The PDK used here is IHP SG13G2 with a modified .lib file: the timing, capacitance and power values were changed, while the .lef, .gds and wire RC files are unchanged. All results below are for the modified .lib, and differ from what the original PDK gives.

**config.mk**
```make
export PLATFORM = ihp-sg13g2
export DESIGN_NAME = host_mem_arb
export DESIGN_NICKNAME = d
export VERILOG_FILES = /design/src/rtl/host_mem_arb.sv
export SDC_FILE = /design/constraint.sdc
export NUM_CORES = 1
export LEC_CHECK = 0
export BUFFER_PORTS_ARGS = -buffer_cell sg13g2_buf_4
export CORE_MARGIN = 30
export CORE_UTILIZATION = 39
export CTS_CLUSTER_SIZE = 8
export DETAILED_ROUTE_END_ITERATION = 10
export HOLD_SLACK_MARGIN = 0.1
export LIB_FILES = /design/modified/sg13g2_stdcell_typ_1p20V_25C.lib
export PLACE_DENSITY = 0.91
export SLEW_MARGIN = 20
export SYNTH_ARGS = -nofsm -noshare
export SYNTH_HDL_FRONTEND = slang
export SYNTH_SLANG_ARGS = --single-unit
```
**constraint.sdc**
```tcl
create_clock -name i_clk -period 2.1 [get_ports i_clk]
set_input_delay 0.63 -clock i_clk [delete_from_list [all_inputs] [get_ports i_clk]]
set_output_delay 0.63 -clock i_clk [all_outputs]
set_load 0.01 [all_outputs]
```
**src/rtl/host_mem_arb.sv**
```systemverilog
// Round-robin arbiter: NUM_REQ requesters share one host-memory port, with burst lock, read-return routing and MSI-X doorbell snoop.
// Latency: 1-cycle arbitration bubble (IDLE) before each burst; mem_* and rsp_* are combinational from owner regs / inputs.
// Backpressure: i_mem_ready is forwarded only to the owner's o_req_ready; the owner keeps the lock until its last beat is accepted.
module host_mem_arb #(
    parameter int                  NUM_REQ   = 4,
    parameter int                  ADDR_W    = 64,
    parameter int                  DATA_W    = 32,
    parameter logic [ADDR_W-1:0]   MSIX_ADDR = 'h1,
    parameter logic [DATA_W-1:0]   MSIX_DATA = 'h12345678,
    localparam int                 IW        = $clog2(NUM_REQ)
) (
    input  logic                      i_clk,
    input  logic                      i_rst,
    input  logic [NUM_REQ-1:0]        i_req_valid,
    input  logic [NUM_REQ-1:0]        i_req_write,
    input  logic [NUM_REQ-1:0]        i_req_last,
    input  logic [NUM_REQ*ADDR_W-1:0] i_req_addr,
    input  logic [NUM_REQ*DATA_W-1:0] i_req_wdata,
    output logic [NUM_REQ-1:0]        o_req_ready,
    output logic                      o_mem_valid,
    input  logic                      i_mem_ready,
    output logic                      o_mem_write,
    output logic [ADDR_W-1:0]         o_mem_addr,
    output logic [DATA_W-1:0]         o_mem_wdata,
    output logic [IW-1:0]             o_mem_id,
    input  logic                      i_mem_rvalid,
    input  logic [IW-1:0]             i_mem_rid,
    input  logic [DATA_W-1:0]         i_mem_rdata,
    output logic [NUM_REQ-1:0]        o_rsp_valid,
    output logic [DATA_W-1:0]         o_rsp_data,
    input  logic                      i_msix_clr,
    output logic                      o_msix_intr,
    output logic [15:0]               o_msix_count
);

    typedef enum logic {ST_IDLE, ST_LOCKED} state_t;

    state_t              r_state;
    state_t              w_state_nxt;
    logic [IW-1:0]       r_owner;
    logic [IW-1:0]       r_rr_ptr;
    logic                r_msix_intr;
    logic [15:0]         r_msix_count;

    logic                w_any;
    logic [IW-1:0]       w_pick;
    logic [IW-1:0]       w_owner_inc;
    logic                w_own_valid;
    logic                w_own_write;
    logic                w_own_last;
    logic [ADDR_W-1:0]   w_own_addr;
    logic [DATA_W-1:0]   w_own_wdata;
    logic                w_beat_acc;
    logic                w_doorbell;

    // Round-robin pick: first valid requester at or above r_rr_ptr, wrapping; scan from the far end so the nearest wins.
    always_comb begin
        int idx;
        w_any  = 1'b0;
        w_pick = '0;
        for (int k = NUM_REQ - 1; k >= 0; k--) begin
            idx = (int'(r_rr_ptr) + k) % NUM_REQ;
            if (i_req_valid[idx[IW-1:0]]) begin
                w_any  = 1'b1;
                w_pick = idx[IW-1:0];
            end
        end
    end

    // Select the owner's beat fields.
    always_comb begin
        w_own_valid = 1'b0;
        w_own_write = 1'b0;
        w_own_last  = 1'b0;
        w_own_addr  = '0;
        w_own_wdata = '0;
        for (int i = 0; i < NUM_REQ; i++) begin
            if (r_owner == IW'(i)) begin
                w_own_valid = i_req_valid[i];
                w_own_write = i_req_write[i];
                w_own_last  = i_req_last[i];
                w_own_addr  = i_req_addr[i*ADDR_W +: ADDR_W];
                w_own_wdata = i_req_wdata[i*DATA_W +: DATA_W];
            end
        end
    end

    assign w_owner_inc = (r_owner == IW'(NUM_REQ - 1)) ? '0 : r_owner + IW'(1);

    // FSM next-state and memory-port outputs; nothing is presented while IDLE.
    always_comb begin
        w_state_nxt = r_state;
        o_req_ready = '0;
        o_mem_valid = 1'b0;
        o_mem_write = 1'b0;
        o_mem_addr  = '0;
        o_mem_wdata = '0;
        o_mem_id    = '0;
        case (r_state)
            ST_IDLE: begin
                if (w_any) begin
                    w_state_nxt = ST_LOCKED;
                end
            end
            ST_LOCKED: begin
                o_mem_valid = w_own_valid;
                o_mem_write = w_own_write;
                o_mem_addr  = w_own_addr;
                o_mem_wdata = w_own_wdata;
                o_mem_id    = r_owner;
                for (int i = 0; i < NUM_REQ; i++) begin
                    o_req_ready[i] = i_mem_ready && (r_owner == IW'(i));
                end
                if (w_own_valid && i_mem_ready && w_own_last) begin
                    w_state_nxt = ST_IDLE;
                end
            end
            default: w_state_nxt = ST_IDLE;
        endcase
    end

    assign w_beat_acc = o_mem_valid & i_mem_ready;
    assign w_doorbell = w_beat_acc & o_mem_write &
                        (o_mem_addr == MSIX_ADDR) & (o_mem_wdata == MSIX_DATA);

    // FSM state register.
    always_ff @(posedge i_clk) begin
        if (i_rst) r_state <= ST_IDLE;
        else       r_state <= w_state_nxt;
    end

    // Latch the winner on grant; advance the priority pointer past the owner when its burst ends.
    always_ff @(posedge i_clk) begin
        if (i_rst) begin
            r_owner  <= '0;
            r_rr_ptr <= '0;
        end else begin
            if (r_state == ST_IDLE && w_any) begin
                r_owner <= w_pick;
            end
            if (r_state == ST_LOCKED && w_beat_acc && w_own_last) begin
                r_rr_ptr <= w_owner_inc;
            end
        end
    end

    // MSI-X snoop: a doorbell sets the sticky flag (beating a simultaneous clear) and bumps the wrapping counter.
    always_ff @(posedge i_clk) begin
        if (i_rst) begin
            r_msix_intr  <= 1'b0;
            r_msix_count <= '0;
        end else begin
            if (w_doorbell)      r_msix_intr <= 1'b1;
            else if (i_msix_clr) r_msix_intr <= 1'b0;
            if (w_doorbell)      r_msix_count <= r_msix_count + 16'd1;
        end
    end

    // Route read returns by id; an id with no matching requester produces no rsp_valid.
    always_comb begin
        for (int i = 0; i < NUM_REQ; i++) begin
            o_rsp_valid[i] = i_mem_rvalid && (i_mem_rid == IW'(i));
        end
    end

    assign o_rsp_data   = i_mem_rdata;
    assign o_msix_intr  = r_msix_intr;
    assign o_msix_count = r_msix_count;

endmodule

```
**ihp-sg13g2_excerpts/config.mk**
```make
# Some lines of ihp-sg13g2/config.mk
# The design's config.mk overrides what is set with ?=.
export DONT_USE_CELLS += \
sg13g2_lgcp_1 \
sg13g2_sighold \
sg13g2_slgcp_1 \
sg13g2_dfrbp_2
export IO_PLACER_V ?= Metal2
export IO_PLACER_H ?= Metal3
export MIN_ROUTING_LAYER    ?= Metal2
export MAX_ROUTING_LAYER    ?= Metal5
```
**ihp-sg13g2_excerpts/tech.lef**
```lef
# Some lines of ihp-sg13g2/lef/sg13g2_tech.lef
LAYER Metal1
  TYPE ROUTING ;
  DIRECTION HORIZONTAL ;
  PITCH 0.42 ;
  WIDTH 0.16 ;
END Metal1
LAYER Metal2
  TYPE ROUTING ;
  DIRECTION VERTICAL ;
  PITCH 0.48 ;
  WIDTH 0.20 ;
END Metal2
LAYER Metal3
  TYPE ROUTING ;
  DIRECTION HORIZONTAL ;
  PITCH 0.42 ;
  WIDTH 0.20 ;
END Metal3
LAYER Metal4
  TYPE ROUTING ;
  DIRECTION VERTICAL ;
  PITCH 0.48 ;
  WIDTH 0.20 ;
END Metal4
LAYER Metal5
  TYPE ROUTING ;
  DIRECTION HORIZONTAL ;
  PITCH 0.42 ;
  WIDTH 0.20 ;
END Metal5
# Some lines of ihp-sg13g2/lef/sg13g2_stdcell.lef
SITE CoreSite
  CLASS CORE ;
  SIZE 0.48 BY 3.78 ;
END CoreSite
```
**ihp-sg13g2_excerpts/setRC.tcl**
```tcl
# Some lines of ihp-sg13g2/setRC.tcl
# Resistance in kohm and capacitance in pF, per um of wire. Final timing uses extracted values instead.
set_layer_rc -layer Metal2 -resistance 2.53519E-03 -capacitance 1.69121E-04
set_layer_rc -layer Metal3 -resistance 1.54329E-03 -capacitance 1.82832E-04
set_layer_rc -layer Metal4 -resistance 6.31424E-04 -capacitance 1.66454E-04
set_layer_rc -layer Metal5 -resistance 6.84051E-04 -capacitance 8.57431E-05
set_wire_rc -signal -resistance 2.07259E-03 -capacitance 1.73072E-04
set_wire_rc -clock -resistance 2.48603E-03 -capacitance 1.44812E-04
```
**ihp-sg13g2_excerpts/modified/cells.lib**
```liberty
/* modified .lib: these are not the original PDK's values */
/* Excerpt of the modified library that the flow read. Cells: for some kinds of gate, the type with
   the most total area after synthesis of the first run. It also covers part of the worst setup path
   after synthesis of the first run. Delay tables are given for some arcs of that path, cut to the
   rows and columns near its slews and loads. Of an arc's conditions, only those that set its delay
   on the path are kept. The other tables are samples, cut to their first index points. Everything
   else is left out. */
/* /design/modified/sg13g2_stdcell_typ_1p20V_25C.lib (modified) */
library (sg13g2_stdcell_typ_1p20V_25C) {
  delay_model : table_lookup;
  capacitive_load_unit (1,pf);
  leakage_power_unit : "1pW";
  time_unit : "1ns";
  voltage_unit : "1V";
  nom_voltage : 1.2;
  power_lut_template (POWER_7x7ds1) {
    variable_1 : input_transition_time;
    variable_2 : total_output_net_capacitance;
  }
  lu_table_template (TIMING_DELAY_7x7ds1) {
    variable_1 : input_net_transition;
    variable_2 : total_output_net_capacitance;
  }
  power_lut_template (passive_POWER_7x1ds1) {
    variable_1 : input_transition_time;
  }
  cell (sg13g2_a21oi_1) {
    area : 9.072;
    cell_leakage_power : 91.5816;
    pin (Y) {
      direction : "output";
      function : "!((A1*A2)+B1)";
      timing () {
        related_pin : "A1";
        timing_sense : negative_unate;
        timing_type : combinational;
        cell_rise (TIMING_DELAY_7x7ds1) {
          index_1 ("0.0186, 0.0966, 0.174");
          index_2 ("0.001, 0.0234");
          values ( \
            "0.0398737, 0.151898", \
            "0.0617506, 0.179488", \
            "0.0737261, 0.202684" \
          );
        }
      }
    }
    pin (A1) {
      direction : "input";
      capacitance : 0.00394824;
    }
    pin (A2) {
      direction : "input";
      capacitance : 0.00399483;
    }
    pin (B1) {
      direction : "input";
      capacitance : 0.00377056;
    }
  }
  cell (sg13g2_and2_1) {
    area : 9.072;
    cell_leakage_power : 242.194;
    pin (X) {
      direction : "output";
      function : "(A*B)";
      timing () {
        related_pin : "A";
        timing_sense : positive_unate;
        timing_type : combinational;
        cell_rise (TIMING_DELAY_7x7ds1) {
          index_1 ("0.0186, 0.0966, 0.174");
          index_2 ("0.001, 0.0234, 0.039");
          values ( \
            "0.0550269, 0.112118, 0.148392", \
            "0.0817444, 0.139643, 0.175854", \
            "0.0992771, 0.157862, 0.19426" \
          );
        }
      }
      internal_power () {
        related_pin : "B";
        rise_power (POWER_7x7ds1) {
          index_1 ("0.0186, 0.0966");
          index_2 ("0.001, 0.0234");
          values ( \
            "0.0119194, 0.0125333", \
            "0.0115434, 0.0120929" \
          );
        }
      }
    }
    pin (A) {
      direction : "input";
      capacitance : 0.00320363;
    }
    pin (B) {
      direction : "input";
      capacitance : 0.00319551;
    }
  }
  cell (sg13g2_buf_1) {
    area : 7.2576;
    cell_leakage_power : 94.8726;
    pin (X) {
      direction : "output";
      function : "A";
    }
    pin (A) {
      direction : "input";
      capacitance : 0.00258026;
    }
  }
  cell (sg13g2_buf_4) {
    area : 14.5152;
    pin (X) {
      direction : "output";
      function : "A";
      timing () {
        related_pin : "A";
        timing_sense : positive_unate;
        timing_type : combinational;
        cell_fall (TIMING_DELAY_7x7ds1) {
          index_1 ("0.0186, 0.0966");
          index_2 ("0.001, 0.0936, 0.156");
          values ( \
            "0.0524535, 0.106383, 0.13613", \
            "0.0838699, 0.138646, 0.168525" \
          );
        }
      }
    }
    pin (A) {
      direction : "input";
      capacitance : 0.00422045;
    }
  }
  cell (sg13g2_dfrbpq_1) {
    area : 48.9888;
    cell_leakage_power : 403.308;
    pin (Q) {
      direction : "output";
      function : "IQ";
      timing () {
        related_pin : "CLK";
        timing_sense : non_unate;
        timing_type : rising_edge;
        cell_rise (TIMING_DELAY_7x7ds1) {
          index_1 ("0.0186, 0.0966, 0.174");
          index_2 ("0.001, 0.0234");
          values ( \
            "0.178196, 0.252574", \
            "0.221027, 0.29606", \
            "0.250289, 0.325185" \
          );
        }
      }
    }
    pin (CLK) {
      direction : "input";
      capacitance : 0.00351749;
      internal_power () {
        rise_power (passive_POWER_7x1ds1) {
          index_1 ("0.0186, 0.0966");
          values ( \
            "0.0177853, 0.0171634" \
          );
        }
      }
    }
    pin (D) {
      direction : "input";
      capacitance : 0.00180292;
    }
    pin (RESET_B) {
      direction : "input";
      capacitance : 0.00646006;
    }
    ff (IQ,IQN) {
      clear : "RESET_B'";
      clocked_on : "CLK";
      next_state : "D";
    }
  }
  cell (sg13g2_inv_1) {
    area : 5.4432;
    cell_leakage_power : 91.3546;
    pin (Y) {
      direction : "output";
      function : "!(A)";
      timing () {
        related_pin : "A";
        timing_sense : negative_unate;
        timing_type : combinational;
        cell_rise (TIMING_DELAY_7x7ds1) {
          index_1 ("0.0186, 0.0966, 0.174");
          index_2 ("0.001, 0.0234, 0.039");
          values ( \
            "0.024472, 0.101027, 0.152483", \
            "0.0474017, 0.151581, 0.205087", \
            "0.0588566, 0.191626, 0.251372" \
          );
        }
      }
    }
    pin (A) {
      direction : "input";
      capacitance : 0.00355564;
    }
  }
  cell (sg13g2_mux2_1) {
    area : 18.144;
    pin (X) {
      direction : "output";
      function : "(!S*A0)+(S*A1)";
      timing () {
        related_pin : "S";
        timing_sense : negative_unate;
        timing_type : combinational;
        when : "(A0 * !A1)";
        cell_fall (TIMING_DELAY_7x7ds1) {
          index_1 ("0.0186, 0.0966");
          index_2 ("0.001, 0.0234");
          values ( \
            "0.184347, 0.27223", \
            "0.228749, 0.316536" \
          );
        }
      }
    }
    pin (A0) {
      direction : "input";
      capacitance : 0.00389277;
    }
    pin (A1) {
      direction : "input";
      capacitance : 0.00403845;
    }
    pin (S) {
      direction : "input";
      capacitance : 0.00707043;
    }
  }
  cell (sg13g2_mux4_1) {
    area : 38.1024;
    cell_leakage_power : 632.366;
    pin (X) {
      direction : "output";
      function : "(A0*(!S0*!S1))+(A1*(S0*!S1))+(A2*(!S0*S1))+(A3*(S0*S1))";
      internal_power () {
        related_pin : "S1";
        rise_power (POWER_7x7ds1) {
          index_1 ("0.0186, 0.0966");
          index_2 ("0.001, 0.0234, 0.039");
          values ( \
            "0.00929559, 0.00966959, 0.00972671", \
            "0.00966234, 0.0101153, 0.0101451" \
          );
        }
      }
    }
    pin (A0) {
      direction : "input";
      capacitance : 0.00389536;
    }
    pin (A1) {
      direction : "input";
      capacitance : 0.00386364;
    }
    pin (A2) {
      direction : "input";
      capacitance : 0.00389347;
    }
    pin (A3) {
      direction : "input";
      capacitance : 0.00397993;
    }
    pin (S0) {
      direction : "input";
      capacitance : 0.0115483;
    }
    pin (S1) {
      direction : "input";
      capacitance : 0.00702527;
    }
  }
  cell (sg13g2_nand2_1) {
    area : 7.2576;
    pin (Y) {
      direction : "output";
      function : "!(A*B)";
      timing () {
        related_pin : "A";
        timing_sense : negative_unate;
        timing_type : combinational;
        cell_fall (TIMING_DELAY_7x7ds1) {
          index_1 ("0.0186, 0.0966, 0.174");
          index_2 ("0.001, 0.0234");
          values ( \
            "0.0265314, 0.109245", \
            "0.0465795, 0.145727", \
            "0.05788, 0.177054" \
          );
        }
      }
    }
    pin (A) {
      direction : "input";
      capacitance : 0.00300137;
    }
    pin (B) {
      direction : "input";
      capacitance : 0.00309724;
    }
  }
  cell (sg13g2_nand4_1) {
    area : 10.8864;
    cell_leakage_power : 72.3417;
    pin (Y) {
      direction : "output";
      function : "!(A*B*C*D)";
      timing () {
        related_pin : "C";
        timing_sense : negative_unate;
        timing_type : combinational;
        cell_fall (TIMING_DELAY_7x7ds1) {
          index_1 ("0.0186, 0.0966");
          index_2 ("0.001, 0.0234, 0.039");
          values ( \
            "0.0696869, 0.22626, 0.334066", \
            "0.0922592, 0.25265, 0.360823" \
          );
        }
      }
    }
    pin (A) {
      direction : "input";
      capacitance : 0.00298587;
    }
    pin (B) {
      direction : "input";
      capacitance : 0.00313075;
    }
    pin (C) {
      direction : "input";
      capacitance : 0.00315023;
    }
    pin (D) {
      direction : "input";
      capacitance : 0.00311931;
    }
  }
  cell (sg13g2_nor2_1) {
    area : 7.2576;
    cell_leakage_power : 126.044;
    pin (Y) {
      direction : "output";
      function : "!(A+B)";
    }
    pin (A) {
      direction : "input";
      capacitance : 0.00316231;
    }
    pin (B) {
      direction : "input";
      capacitance : 0.00303582;
    }
  }
  cell (sg13g2_nor4_2) {
    area : 21.7728;
    pin (Y) {
      direction : "output";
      function : "!(A+B+C+D)";
      timing () {
        related_pin : "A";
        timing_sense : negative_unate;
        timing_type : combinational;
        cell_rise (TIMING_DELAY_7x7ds1) {
          index_1 ("0.0186, 0.0966, 0.174");
          index_2 ("0.001, 0.0468, 0.078");
          values ( \
            "0.0945234, 0.328197, 0.48492", \
            "0.116161, 0.350302, 0.507588", \
            "0.130317, 0.366906, 0.52437" \
          );
        }
      }
      timing () {
        related_pin : "B";
        timing_sense : negative_unate;
        timing_type : combinational;
        cell_rise (TIMING_DELAY_7x7ds1) {
          index_1 ("0.0186, 0.0966, 0.174");
          index_2 ("0.001, 0.0468");
          values ( \
            "0.0904417, 0.324028", \
            "0.112006, 0.346722", \
            "0.126041, 0.364771" \
          );
        }
      }
    }
    pin (A) {
      direction : "input";
      capacitance : 0.00598924;
    }
    pin (B) {
      direction : "input";
      capacitance : 0.00594585;
    }
    pin (C) {
      direction : "input";
      capacitance : 0.00589894;
    }
    pin (D) {
      direction : "input";
      capacitance : 0.00575533;
    }
  }
  cell (sg13g2_o21ai_1) {
    area : 9.072;
    cell_leakage_power : 106.378;
    pin (Y) {
      direction : "output";
      function : "!((A1+A2)*B1)";
      timing () {
        related_pin : "A1";
        timing_sense : negative_unate;
        timing_type : combinational;
        cell_rise (TIMING_DELAY_7x7ds1) {
          index_1 ("0.0186, 0.0966");
          index_2 ("0.001, 0.0234, 0.039");
          values ( \
            "0.0487943, 0.163248, 0.241618", \
            "0.0696043, 0.186903, 0.265481" \
          );
        }
      }
    }
    pin (A1) {
      direction : "input";
      capacitance : 0.00333783;
    }
    pin (A2) {
      direction : "input";
      capacitance : 0.00330719;
    }
    pin (B1) {
      direction : "input";
      capacitance : 0.00317753;
    }
  }
  cell (sg13g2_or3_1) {
    area : 12.7008;
    cell_leakage_power : 124.361;
    pin (X) {
      direction : "output";
      function : "(A+B+C)";
      timing () {
        related_pin : "A";
        timing_sense : positive_unate;
        timing_type : combinational;
        cell_rise (TIMING_DELAY_7x7ds1) {
          index_1 ("0.0186, 0.0966");
          index_2 ("0.001, 0.0234, 0.039");
          values ( \
            "0.0509996, 0.104436, 0.138967", \
            "0.0832992, 0.137047, 0.171546" \
          );
        }
      }
    }
    pin (A) {
      direction : "input";
      capacitance : 0.00329467;
    }
    pin (B) {
      direction : "input";
      capacitance : 0.00321009;
    }
    pin (C) {
      direction : "input";
      capacitance : 0.00305191;
    }
  }
  cell (sg13g2_tiehi) {
    area : 7.2576;
    cell_leakage_power : 46.4529;
    pin (L_HI) {
      direction : "output";
      function : "1";
    }
  }
  cell (sg13g2_xor2_1) {
    area : 14.5152;
    cell_leakage_power : 262.44;
    pin (X) {
      direction : "output";
      function : "(A^B)";
      timing () {
        related_pin : "A";
        timing_sense : non_unate;
        timing_type : combinational;
        cell_rise (TIMING_DELAY_7x7ds1) {
          index_1 ("0.0186, 0.0966, 0.174");
          index_2 ("0.001, 0.0234");
          values ( \
            "0.0745823, 0.242147", \
            "0.110921, 0.284184", \
            "0.13316, 0.31957" \
          );
        }
      }
    }
    pin (A) {
      direction : "input";
      capacitance : 0.00603253;
    }
    pin (B) {
      direction : "input";
      capacitance : 0.00539239;
    }
  }
}
```
# results with the modified .lib
[Use of the excerpt's cells after synthesis of the first run]
Instances and area
  mux4_1: number 99, total area 3772.1 sq um
  dfrbpq_1: number 22, total area 1077.8 sq um
  and2_1: number 108, total area 979.8 sq um
  buf_1: number 54, total area 391.9 sq um
  buf_4: number 13, total area 188.7 sq um
  a21oi_1: number 19, total area 172.4 sq um
  nand4_1: number 15, total area 163.3 sq um
  nor2_1: number 21, total area 152.4 sq um
  o21ai_1: number 16, total area 145.2 sq um
  or3_1: number 8, total area 101.6 sq um
  mux2_1: number 5, total area 90.7 sq um
  nor4_2: number 3, total area 65.3 sq um
  inv_1: number 9, total area 49.0 sq um
  nand2_1: number 4, total area 29.0 sq um
  xor2_1: number 1, total area 14.5 sq um
  tiehi: number 1, total area 7.3 sq um
  other types (15): number 84, total area 1101.3 sq um
  all cells: number 482, total area 8502.3 sq um

[Worst setup path after synthesis of the first run, arc by arc]
No wires, ideal clock.
Launch
  path kind: input -> register
  arrival at the input port: 0.6300 ns
Arcs
  mux4_1: pins A3 -> X, edges fall -> fall, slew at the input 0.0000 ns, load capacitance 0.0092 pF, cell delay 0.2580 ns
  nor4_2: pins A -> Y, edges fall -> rise, slew at the input 0.0764 ns, load capacitance 0.0033 pF, cell delay 0.1221 ns
  nand4_1: pins C -> Y, edges rise -> fall, slew at the input 0.0809 ns, load capacitance 0.0060 pF, cell delay 0.1231 ns
  nor4_2: pins B -> Y, edges fall -> rise, slew at the input 0.0950 ns, load capacitance 0.0061 pF, cell delay 0.1376 ns
  nand2_1: pins A -> Y, edges rise -> fall, slew at the input 0.1007 ns, load capacitance 0.0100 pF, cell delay 0.0876 ns
  buf_4: pins A -> X, edges fall -> fall, slew at the input 0.0706 ns, load capacitance 0.0421 pF, cell delay 0.0976 ns
  nor3_2: pins B -> Y, edges fall -> rise, slew at the input 0.0399 ns, load capacitance 0.0071 pF, cell delay 0.0842 ns
  mux2_1: pins S -> X, edges rise -> fall, slew at the input 0.0787 ns, load capacitance 0.0018 pF, cell delay 0.2218 ns
End of the path
  arrival: 1.7618 ns
  data required time: 1.9564 ns
  path slack: 0.1946 ns

# results with the modified .lib
==> reports/summary.md, run 1 <==
For the area enclosed by the die boundary, the log shows 43100 um2. Once detail routing completed, the nets flagged for antenna violations numbered 0. Final period utilization: 99.5%. Number of rows in the core area: 38. From bottom edge to top edge, the die measures 208 um. The clock net in this run drives a total of 22 sinks. The instance count on the critical path was 10. The startpoint identified for the worst register-to-register timing path is r_owner[1]. Number of violations of the max-capacitance limit: 0. The worst setup path is launched from an input pin.

The max-slew violation count is 0, and the post-synthesis sequential element count is 22. The leakage power is 447 nW. The routed length per instance is 54.4 um. The number of global-route vias before repair was 6677. The run gives 5 as the number of buffers created by CTS. For this design the ratio of total power to cell area is 180 nW/um2.

For the worst clock skew, the log shows 0.00193 ns. The largest delay contributor family on the critical path is simple AND/OR/NAND/NOR gates. Traced cell by cell, the critical path runs through buf_4, mux4_1, nor4_2, nand4_1, buf_2, nor4_2, a21oi_2, buf_4, nor3_2, mux2_1. The sequential share of the synthesized area is 12.7%.

The max-fanout violation count is 0. The clock network latency to the later pin of the worst-skew pair came out at 0.12 ns. The root buffer cell chosen for the clock tree is buf_8.

The number of antenna violations at the first check in global routing was 0. TritonCTS built the clock tree. Of all nets on the critical path, the largest fanout is 5. For the netlist area before placement, the log shows 8500 um2.

Biggest area consumer among synthesized cells: mux4_1. Together, buffers and inverters on the worst path number 3. The tools report the sum of overflow across all layers after global routing as 0. The run gives 1 as the Yosys warning count. The largest individual stage delay along the critical path comes from the cell mux4_1.

The clock tree synthesis step divided the H-tree into 2 levels. The count of TritonRoute iterations in the first routing pass is 5, and the area used by multi-input combinational logic is 6470 um2. The run gives 56.9% as the fraction of power consumed by combinational cells. The die extent in x is 208 um.

In the routed layout, each cell is associated on average with a via count of 6.52. For the finished layout, the period the worst path requires is 2.09 ns. For the arrival time of the worst setup path, the log shows 2.07 ns. The startpoint-to-endpoint class of the critical path is input pin to flop.

Synthesis handed over a netlist of 482 instances. The count of endpoints failing setup in the final report came out at 0. The layout cell share with drive strength beyond 1 is 55.7%, and the achievable clock frequency is 479 MHz. The worst register-to-register path ends at o_msix_count[15]. The largest single stage delay on the critical path is 0.30 ns.

In this run the worst hold path is classified as flop to flop. The library cells used most frequently in the layout, excluding fill and tap cells, are buf_4 (540), and2_1 (108), mux4_1 (99). In the synthesized netlist the dominant register cell turns out to be dfrbpq_1. The count of pins on the block boundary was 592. The flow ran to the end, and the final reports show no timing, DRC or antenna violations. The smallest setup slack after layout is 0.0109 ns.

Capturing element of the worst setup path: o_msix_count[15]. For the routability-driven placement congestion ratio, the log shows 0.739. The final HPWL from detailed placement is 53800 um, and the number of buffers added on ports is 527. The number of antenna diodes in the final layout is 0.

Cell internal power was estimated by the tool at 2.32 mW. The setup check on the worst reg-to-reg path leaves a slack of 0.04 ns. The run gives 2.08 ns as the data required time at the worst endpoint. STA classifies the critical path endpoint as a flop.

The post-route setup TNS is 0 ns. The layout-stage area growth over the synthesis result was 96.3%. The worst-case setup slack after placement came out at -0.337 ns. The critical path starts at i_req_addr[126]. The commonest non-fill, non-tap cell in the layout was buf_4.

The switching power share of the total is 22.8%, and the detailed-route via count is 6947. The total area inside the core boundary comes to 21200 um2. The number of nets in the layout came out at 1500. After synthesis, the cell types taking the most area are mux4_1 (44%), dfrbpq_1 (13%), and2_1 (12%). In this run the power spent charging and discharging nets is 0.688 mW.

The count of cells along the worst register-to-register path is 11. Number of different library cells in the post-synthesis netlist: 31. Measured against its own limit, the worst slew margin works out to 86.9%. Total length of routed wires: 58000 um. Setup repair after global routing could not meet its margin everywhere. Per-instance average area after synthesis: 17.6 um2. For this run, design rule violations remaining after detail routing come to 0.

The effective utilization at floorplan is 40.2%, and the area used by sequential logic in the layout is 1080 um2. The share of the synthesized area in the top cell type works out to 44.4%. Sequential cells burn 30.8% of the power.

The clock share of power was 12.3%; the maximum buffer depth of the clock tree was 2. The clock-pin slew reported for the worst setup and hold paths after clock tree synthesis works out to 0.03 ns. After filler insertion, the fill cell instance count of the layout stands at 827.

Tap insertion was completed with 0 tapcells. For the number of endpoints with negative hold slack in the final report, the log shows 0. The worst-case IR drop observed on VDD is 8650 uV. The number of DRC markers in iteration 0 was 556. The first global-routing pass estimated 72700 um of wire.

Entering global routing, the biggest net connects 9 pins. In the global route stage, overall resource usage came out at 16.8%. At the pin with the least slew margin, the transition time is 0.327 ns.
[tightest hold or removal path, delay by kind of cell (launching register included)]
family           cells  cell delay [ns]
flip-flops           1             0.22
AO/OA/AOI/OAI        1             0.07
AND/OR/NAND/NOR      1             0.02
[Yosys cell counts (2+ instances only)]
cell type,instances
and2_1,108
mux4_1,99
buf_1,54
dfrbpq_1,22
nor2_1,21
a21oi_1,19
nor2b_1,16
o21ai_1,16
nand4_1,15
nor4_1,14
buf_4,13
buf_8,10
inv_1,9
nand3_1,9
or3_1,8
nor3_1,6
or4_1,6
buf_2,5
mux2_1,5
nor3_2,5
nand2_1,4
nand2b_1,4
and3_1,3
nor4_2,3
buf_16,2
[layer usage]
| layer | routed length [um] | part of all wire, % | GRT usage (%) | vias to the layer above |
|---|---|---|---|---|
| Metal4 | 5900 | 10 | 4.27 | 44 |
| Metal2 | 26500 | 46 | 39.5 | 3330 |
| Metal1 | - | - | - | 3075 |
| Metal3 | 24200 | 42 | 24.2 | 498 |
| Metal5 | 1300 | 2.2 | 1.39 | - |
[flip-flops by register name, indices dropped and copies added (netlist names)]
name / count
r_owner: 2
r_rr_ptr: 2
o_msix_count: 16
r_state: 1
o_msix_intr: 1
[per-stage QoR]
step | util, % | area (um2) | power, mW | hold slack [ns] | std cells
floorplan | - | 8650 | 1.64 | 0.316 | 503
global placement | 77.1 | 16300 | 2.56 | 0.339 | 1043
detailed placement | 77.2 | 16300 | 2.60 | 0.342 | 1044
CTS | 78.1 | 16500 | 2.98 | 0.350 | 1055
global route | 78.9 | 16700 | 3.08 | 0.379 | 1065
finish | 78.9 | 16700 | 3.01 | 0.344 | 1065
[power groups by stage]
| stage | clock, mW | sequential [mW] | combinational, mW |
|---|---|---|---|
| 6_report | 0.370 | 0.929 | 1.71 |
| 5_1_grt | 0.391 | 0.930 | 1.76 |
| 4_1_cts | 0.376 | 0.929 | 1.67 |
| 3_5_place_dp | 0 | 0.936 | 1.66 |
| 3_3_place_gp | 0 | 0.936 | 1.62 |
| 2_1_floorplan | 0 | 0.932 | 0.703 |
[what timing repair did]
action,in CTS,in global routing
resized for setup,6,18
pin swaps,2,10
hold buffers,0,0
setup endpoints to repair,27,16
setup buffers,4,11
[final cells by class]
type	instances	share of cell area [%]
Sequential cell	22	6.47
Inverter	9	0.293
Timing Repair Buffer	639	52.7
Tie cell	22	0.957
Multi-Input combinational cell	366	38.8
Clock buffer	5	0.707
Clock inverter	2	0.0652
[worst min path at each step]
stage / startpoint / end / slack [ns] / cells past startpoint
6_report: r_rr_ptr[0] / r_rr_ptr[0] / 0.34 / 2
2_1_floorplan: r_rr_ptr[0] / r_rr_ptr[0] / 0.32 / 2
4_1_cts: r_rr_ptr[0] / r_rr_ptr[0] / 0.35 / 2
3_5_place_dp: r_rr_ptr[0] / r_rr_ptr[0] / 0.34 / 2
3_3_place_gp: r_rr_ptr[0] / r_rr_ptr[0] / 0.34 / 2
5_1_grt: r_rr_ptr[0] / r_rr_ptr[0] / 0.38 / 2
[cell families after synthesis]
group / count (synthesis) / synth area share, %
buf+inv: 93 / 11.8
mux: 104 / 45.4
other cells: 1 / 0.0854
xor+xnor: 1 / 0.171
simple gates: 225 / 26.0
compound gates: 36 / 3.88
flops: 22 / 12.7
No activity file was read; power rests on OpenSTA's default activity.
==> run 2: changes to the inputs <==
- BUFFER_PORTS_ARGS: -buffer_cell sg13g2_buf_4 -> -buffer_cell sg13g2_buf_2
# results with the modified .lib
==> reports/summary.md, run 2 (synthesis gave the netlist of run 1 again) <==
The flow ran to the end, and the final reports show no timing, DRC or antenna violations. Beginning of the worst register-to-register path: r_owner[1]. The die is 208 um wide. The critical path in this run is classified as input pin to flop. Number of violations of the max-capacitance limit: 0. Max-slew violation count: 0.

The layout cell share with drive strength beyond 1 is 55.6%, and the final period utilization is 98.5%. Setup violations remaining at the end of the flow were counted as 0. VDD sags by at most 6480 uV.

In the final routing, the length of wire on Metal2 measures 24600 um. The post-route setup TNS is 0 ns, and the number of antenna repair diodes is 0. Power spread over the standard cell area amounts to 194 nW/um2.

The classification of the worst-slack hold path is flop to flop. The final layout contains 1502 nets. The area growth from synthesis to layout is 63.6%.

Data on the critical path is required at its endpoint by 2.08 ns. The post-detailed-route DRC marker count is 0, and the total length of routed wires is 54400 um. The tools report the post-detailed-placement cell area as 13500 um2.

For the number of tap instances, the log shows 0. The global-route wire length before repair is 69000 um, and the die height is 208 um. The vias per cell is 6.64, and the setup slack of the most critical reg-to-reg path is 0.07 ns. The detailed-route via count is 7085, and the number of antenna violations at the first check in global routing is 0. Setup repair after global routing could not meet its margin everywhere. Hold repair after CTS inserted 0 buffers. Buffers inserted during clock tree synthesis total 5. The effective utilization at floorplan was 40.2%; the count of TritonRoute iterations in the first routing pass was 4. The commonest non-fill, non-tap cell in the layout was buf_2. For the number of H-tree levels, the log shows 2. The routed design could run at a clock period as short as 2.07 ns. The run gives 0 as the max-fanout violation count. Count of cells along the worst register-to-register path: 12. The achievable clock frequency came out at 483 MHz. Summing all non-filler instances in the final layout gives an area of 13900 um2. The die covers 43100 um2. In this run the core area contains 38 standard-cell rows. For hold timing, the worst endpoint is r_rr_ptr[0].

The number of endpoints with negative hold slack in the final report was 0. TritonCTS built the clock tree. The logs give 0.12 ns for the clock network latency to the later pin of the worst-skew pair and 23300 um for the sum of Metal3 wire segment lengths after detailed routing. In the layout the commonest cells are buf_2 (544), and2_1 (108), mux4_1 (99). Hold-critical path depth: 2. After global routing the overflow that remains totals 0. The routed length per instance was 51.0 um; the final standard cell count with taps included and fillers excluded was 1067. In this run the remaining antenna-violating nets after routing total 0. Counting tap cells, the placed design contains a total of 1052 instances. The post-layout utilization of the core is 65.7%, and the all-layer global routing usage is 15.8%.

STA classifies the critical path startpoint as an input pin. The clock-pin slew reported for the worst setup and hold paths after clock tree synthesis was 0.03 ns. The routability-driven placement congestion ratio was 0.747; the largest fanout on the critical path was 6. The startpoint of the worst hold path was r_rr_ptr[0].

The run gives 85.2% as the worst slew margin relative to its limit. The worst-margin pin slew is 0.372 ns. STA classifies the critical path endpoint as a flop. The maximum buffer depth of the clock tree was 2.

Pin placement for this block handled 592 I/O pins. In the detailed route, the total length drawn on Metal4 is 5570 um. The logs give 6619 for the number of global-route vias before repair and 21200 um2 for the area of the core.

In this run the static leakage power is 514 nW. The worst clock skew was 0.00136 ns; the pin count of the biggest net entering global routing was 9. The count of buffers added on input and output ports is 527. Data on the critical path arrives at its endpoint at 2.05 ns.

The clock root buffer master is buf_8. The worst register-to-register path ends at o_msix_count[15]. The tools report the number of DRC markers in iteration 0 as 580. For the total clock sinks, the log shows 22. The final HPWL from detailed placement is 50200 um, and the flip-flop count of the largest register after layout is 16.
==> run 2: per-stage QoR <==
| stage | worst slack, ns | power (mW) | hold slack (ns) |
|---|---|---|---|
| 6_report | 0.0311 | 2.70 | 0.349 |
| 5_1_grt | -0.0351 | 2.77 | 0.365 |
| 4_1_cts | -0.000532 | 2.66 | 0.350 |
| 3_5_place_dp | -0.150 | 2.28 | 0.340 |
| 3_3_place_gp | -0.115 | 2.24 | 0.334 |
| 2_1_floorplan | 0.195 | 1.64 | 0.316 |
==> run 2: cell type report <==
| type | instances | area [um2] |
|---|---|---|
| clock buffer | 5 | 118 |
| clock inverter | 2 | 10.9 |
| multi-input combinational | 366 | 6500 |
| fill | 1038 | 7250 |
| timing repair buffer | 641 | 6000 |
| tie | 22 | 160 |
| sequential | 22 | 1080 |
| inverter | 9 | 49.0 |
==> run 2: worst max path at each step <==
stage	startpoint	end	slack, ns
after detailed placement	i_req_addr[114]	o_msix_count[15]	-0.15
final	i_req_addr[114]	o_msix_count[15]	0.03
after floorplan	i_req_addr[197]	o_msix_count[15]	0.19
after global routing	i_req_addr[114]	o_msix_count[0]	-0.04
after CTS	r_owner[1]	o_msix_count[15]	-0.0005
after global placement	i_req_addr[250]	o_msix_count[9]	-0.12
==> run 2: worst max-delay path, cell delays in order <==
cell and delay, ns:
buf_8 0.05, mux4_1 0.30, nor4_2 0.16, nand4_1 0.18, buf_2 0.10, nor4_2 0.10
a21oi_2 0.09, buf_8 0.08, nor3_2 0.10, mux2_1 0.24
==> run 2: metal layers <==
layer | global-route usage [%] | part of all wire, % | up-vias
Metal3 | 23.0 | 43 | 579
Metal2 | 37.4 | 45 | 3389
Metal5 | 1.08 | 1.8 | -
Metal1 | - | - | 3083
Metal4 | 3.31 | 10 | 34
==> run 2: power by group <==
part / switching (mW) / internal [mW]
clock: 0.126 / 0.245
sequential: 0.00452 / 0.925
combinational: 0.544 / 0.856
==> run 2: repair_timing <==
item	4_1_cts	5_1_grt
resized for setup	4	16
setup buffers	5	3
endpoints found under the setup margin	13	17
pin swaps	1	6
==> run 3: changes to the inputs <==
- CELL_PAD_IN_SITES_DETAIL_PLACEMENT: unset -> 0
- CELL_PAD_IN_SITES_GLOBAL_PLACEMENT: unset -> 1
- CORE_UTILIZATION: 39 -> 26
- PLACE_DENSITY: 0.91 -> 0.89
# results with the modified .lib
==> reports/summary.md, run 3 (synthesis gave the netlist of run 1 again) <==
The flow ran to the end, and the final reports show no timing, DRC or antenna violations. The die covers 58000 um2. Summed over all layers, the routed wires come to 50200 um. The maximum vdd ir drop came out at 2890 uV.

The first routing iteration left 445 violations. The number of endpoints with negative hold slack in the final report was 0; the count of cells along the worst register-to-register path was 13. Of the available clock period, the critical path in the final layout requires 98.8%. Timing analysis after detailed placement gives a worst setup slack of -0.167 ns. 0 antenna diodes ended up in the layout. The logs give 6312 for the detailed-route via count and 0 for the hold-fix buffer count after cts. The area growth from synthesis to layout is 64.9%. Along the worst hold path, the cell count comes to 2. Of the total power, the share spent switching nets is 24.4%.

The area of the core came out at 32100 um2. Setup violations remaining at the end of the flow were counted as 0. The clock share of power is 13.7%, and the area used by sequential logic in the layout is 1080 um2. The number of violations of the max-capacitance limit was 0. The number of buffers created by CTS came out at 5.

The tools report the fraction of power consumed by combinational cells as 51.6%. In the layout the commonest cells are buf_2 (546), and2_1 (108), mux4_1 (99). The tools report the number of nets in the layout as 1510. Startpoint-to-endpoint class of the critical path: input pin to output pin. The number of placed instances with taps included was 1048.

Routed length per instance: 46.7 um. The run gives 0 as the count of antenna-violating nets left after detailed routing. For hold timing, the worst endpoint is o_msix_count[8]. The number of tap instances was 0. The clock passes through at most 2 buffers. For the number of global-route vias before repair, the log shows 6517. The layout cell share with drive strength beyond 1 came out at 56.0%. The power density over cell area works out to 192 nW/um2. The tools report the max-fanout violation count as 0.

The flip-flop count of the largest register after layout is 16, and the hold slack is 0.350 ns. The clock drives 22 sinks. After detailed routing, the number of vias per cell comes to 5.87.

The tools report the category of the worst setup path capture point as an output pin. The first global-routing pass estimated 64700 um of wire. For this run, the slowest stage of the critical path takes 0.28 ns. The logs give 47 for the number of rows in the core area and 2.03 mW for the internal power. The minimum period implied by the final worst setup slack works out to 2.08 ns. The run gives 592 as the count of pins on the block boundary. Most common cell type on the critical path: buf_1. The worst pin sits at a relative slew slack of 85.7%. After global routing the overflow that remains totals 0.

For the worst clock skew, the log shows 0.00193 ns. The leakage power is 1040 nW, and the data required time at the worst endpoint is 1.47 ns. Largest delay contributor family on the critical path: buffers and inverters. The largest fanout on the critical path works out to 2. Once the floorplan was initialized, standard cells occupied 26.5% of the core.

The critical path contains buffers and inverters numbering 8 combined. The tools report the beginning of the worst register-to-register path as r_owner[1]. STA classifies the critical path startpoint as an input pin. Count of TritonRoute iterations in the first routing pass: 5.

The clock-pin slew reported for the worst setup and hold paths after clock tree synthesis works out to 0.02 ns. For the worst-skew pair, the clock arrives at the later sink with an insertion delay of 0.12 ns. Summing all multi-input logic gate instances after layout gives 6500 um2. The path class of the tightest hold or removal check is flop to flop. STA puts the critical path data arrival time at 1.45 ns. Walking the worst path, the cells encountered are buf_2, mux4_1, buf_1, buf_1, buf_1, buf_1, buf_1, buf_2, and2_1, buf_2.

The commonest non-fill, non-tap cell in the layout is buf_2. The startpoint identified for the worst hold timing path is o_msix_count[8]. The sequential share of power is 34.6%. Max-slew violation count: 0.

The setup slack of the most critical reg-to-reg path was 0.14 ns. The critical-path cell with the highest stage delay is mux4_1. At the pin with the least slew margin, the transition time is 0.358 ns. Across every metal layer, demand over resource in global routing totals 10.7%. The post-detailed-route DRC marker count came out at 0. Setup slack closes at 0.0246 ns. The die extent in x was 241 um. The die height works out to 241 um.

The number of buffers added on ports is 527, and the pin count of the biggest net entering global routing is 9. Clock root buffer master: buf_8. Setup repair after global routing could not meet its margin everywhere. TritonCTS built the clock tree. The capturing point of the worst reg2reg path is o_msix_count[9]. The layout has 1995 filler cells. The achievable clock frequency came out at 482 MHz. Summed over all nets, the switching power comes to 0.655 mW.

The number of antenna violations at the first check in global routing is 0, and the final standard cell count with taps included and fillers excluded is 1075. The H-tree generated during clock tree synthesis spans 2 levels. At the end of routability-driven placement, the weighted congestion stood at 0.673. After legalization and detailed placement, the total HPWL measured 46600 um.
-- run 3: cell types whose count changed in the layout (fill, tap and decap cells not counted) --
cell | previous run | this run
buf_1 | 72 | 71
buf_8 | 21 | 24
buf_2 | 544 | 546
a21oi_1 | 18 | 19
a21oi_2 | 1 | 0
buf_16 | 1 | 0
nand2_1 | 4 | 3
buf_4 | 8 | 13
nand2_2 | 0 | 1
-- run 3: timing repair --
item	4_1_cts	5_1_grt
setup buffers	4	16
endpoints found under the setup margin	12	17
pin swaps	0	12
gates resized for setup	5	23
-- run 3: per-layer routing --
layer / GRT usage (%) / routed length (um)
Metal2: 25.4 / 24900
Metal4: 0.606 / 1780
Metal5: 0.172 / 211
Metal3: 17.7 / 23300
-- run 3: worst reg2reg max path, delay by kind of cell (launching register included) --
kind | cells | stage delay [ns]
DFF | 1 | 0.22
buffers and inverters | 6 | 0.56
muxes | 2 | 0.54
and+or+nand+nor | 5 | 0.48
-- run 3: power groups by stage --
stage                     registers [mW]  clock network, mW  logic (mW)
final                              0.930              0.369        1.39
after global placement             0.937                  0        1.33
after CTS                          0.929              0.377        1.36
after detailed placement           0.937                  0        1.34
after global routing               0.931              0.392        1.45
after floorplan                    0.932                  0       0.703
-- run 3: area by class of cell --
type	count	share of cell area (%)
Clock inverter	2	0.0776
Tie cell	22	1.14
Inverter	9	0.349
Timing Repair Buffer	649	43.5
Multi-Input combinational cell	366	46.3
Sequential cell	22	7.71
Clock buffer	5	0.841
-- run 3: worst max-delay path by stage --
stage | startpoint | end | slack (ns) | depth (start not counted)
global route | i_req_addr[216] | o_mem_addr[24] | -0.04 | 10
finish | i_req_addr[216] | o_mem_addr[24] | 0.02 | 10
floorplan | i_req_addr[197] | o_msix_count[15] | 0.19 | 8
detailed placement | i_req_wdata[104] | o_msix_count[9] | -0.17 | 10
global placement | i_req_wdata[104] | o_msix_count[15] | -0.15 | 10
CTS | r_owner[1] | o_msix_intr | 0.02 | 14
-- run 3: stage by stage --
stage / TNS [ns] / total power, mW / cell area, um2 / util [%]
2_1_floorplan: 0 / 1.64 / 8650 / -
3_3_place_gp: -1.72 / 2.27 / 13600 / 42.3
3_5_place_dp: -2.21 / 2.28 / 13600 / 42.3
4_1_cts: 0 / 2.66 / 13800 / 42.9
5_1_grt: -0.109 / 2.77 / 14000 / 43.7
6_report: 0 / 2.69 / 14000 / 43.7
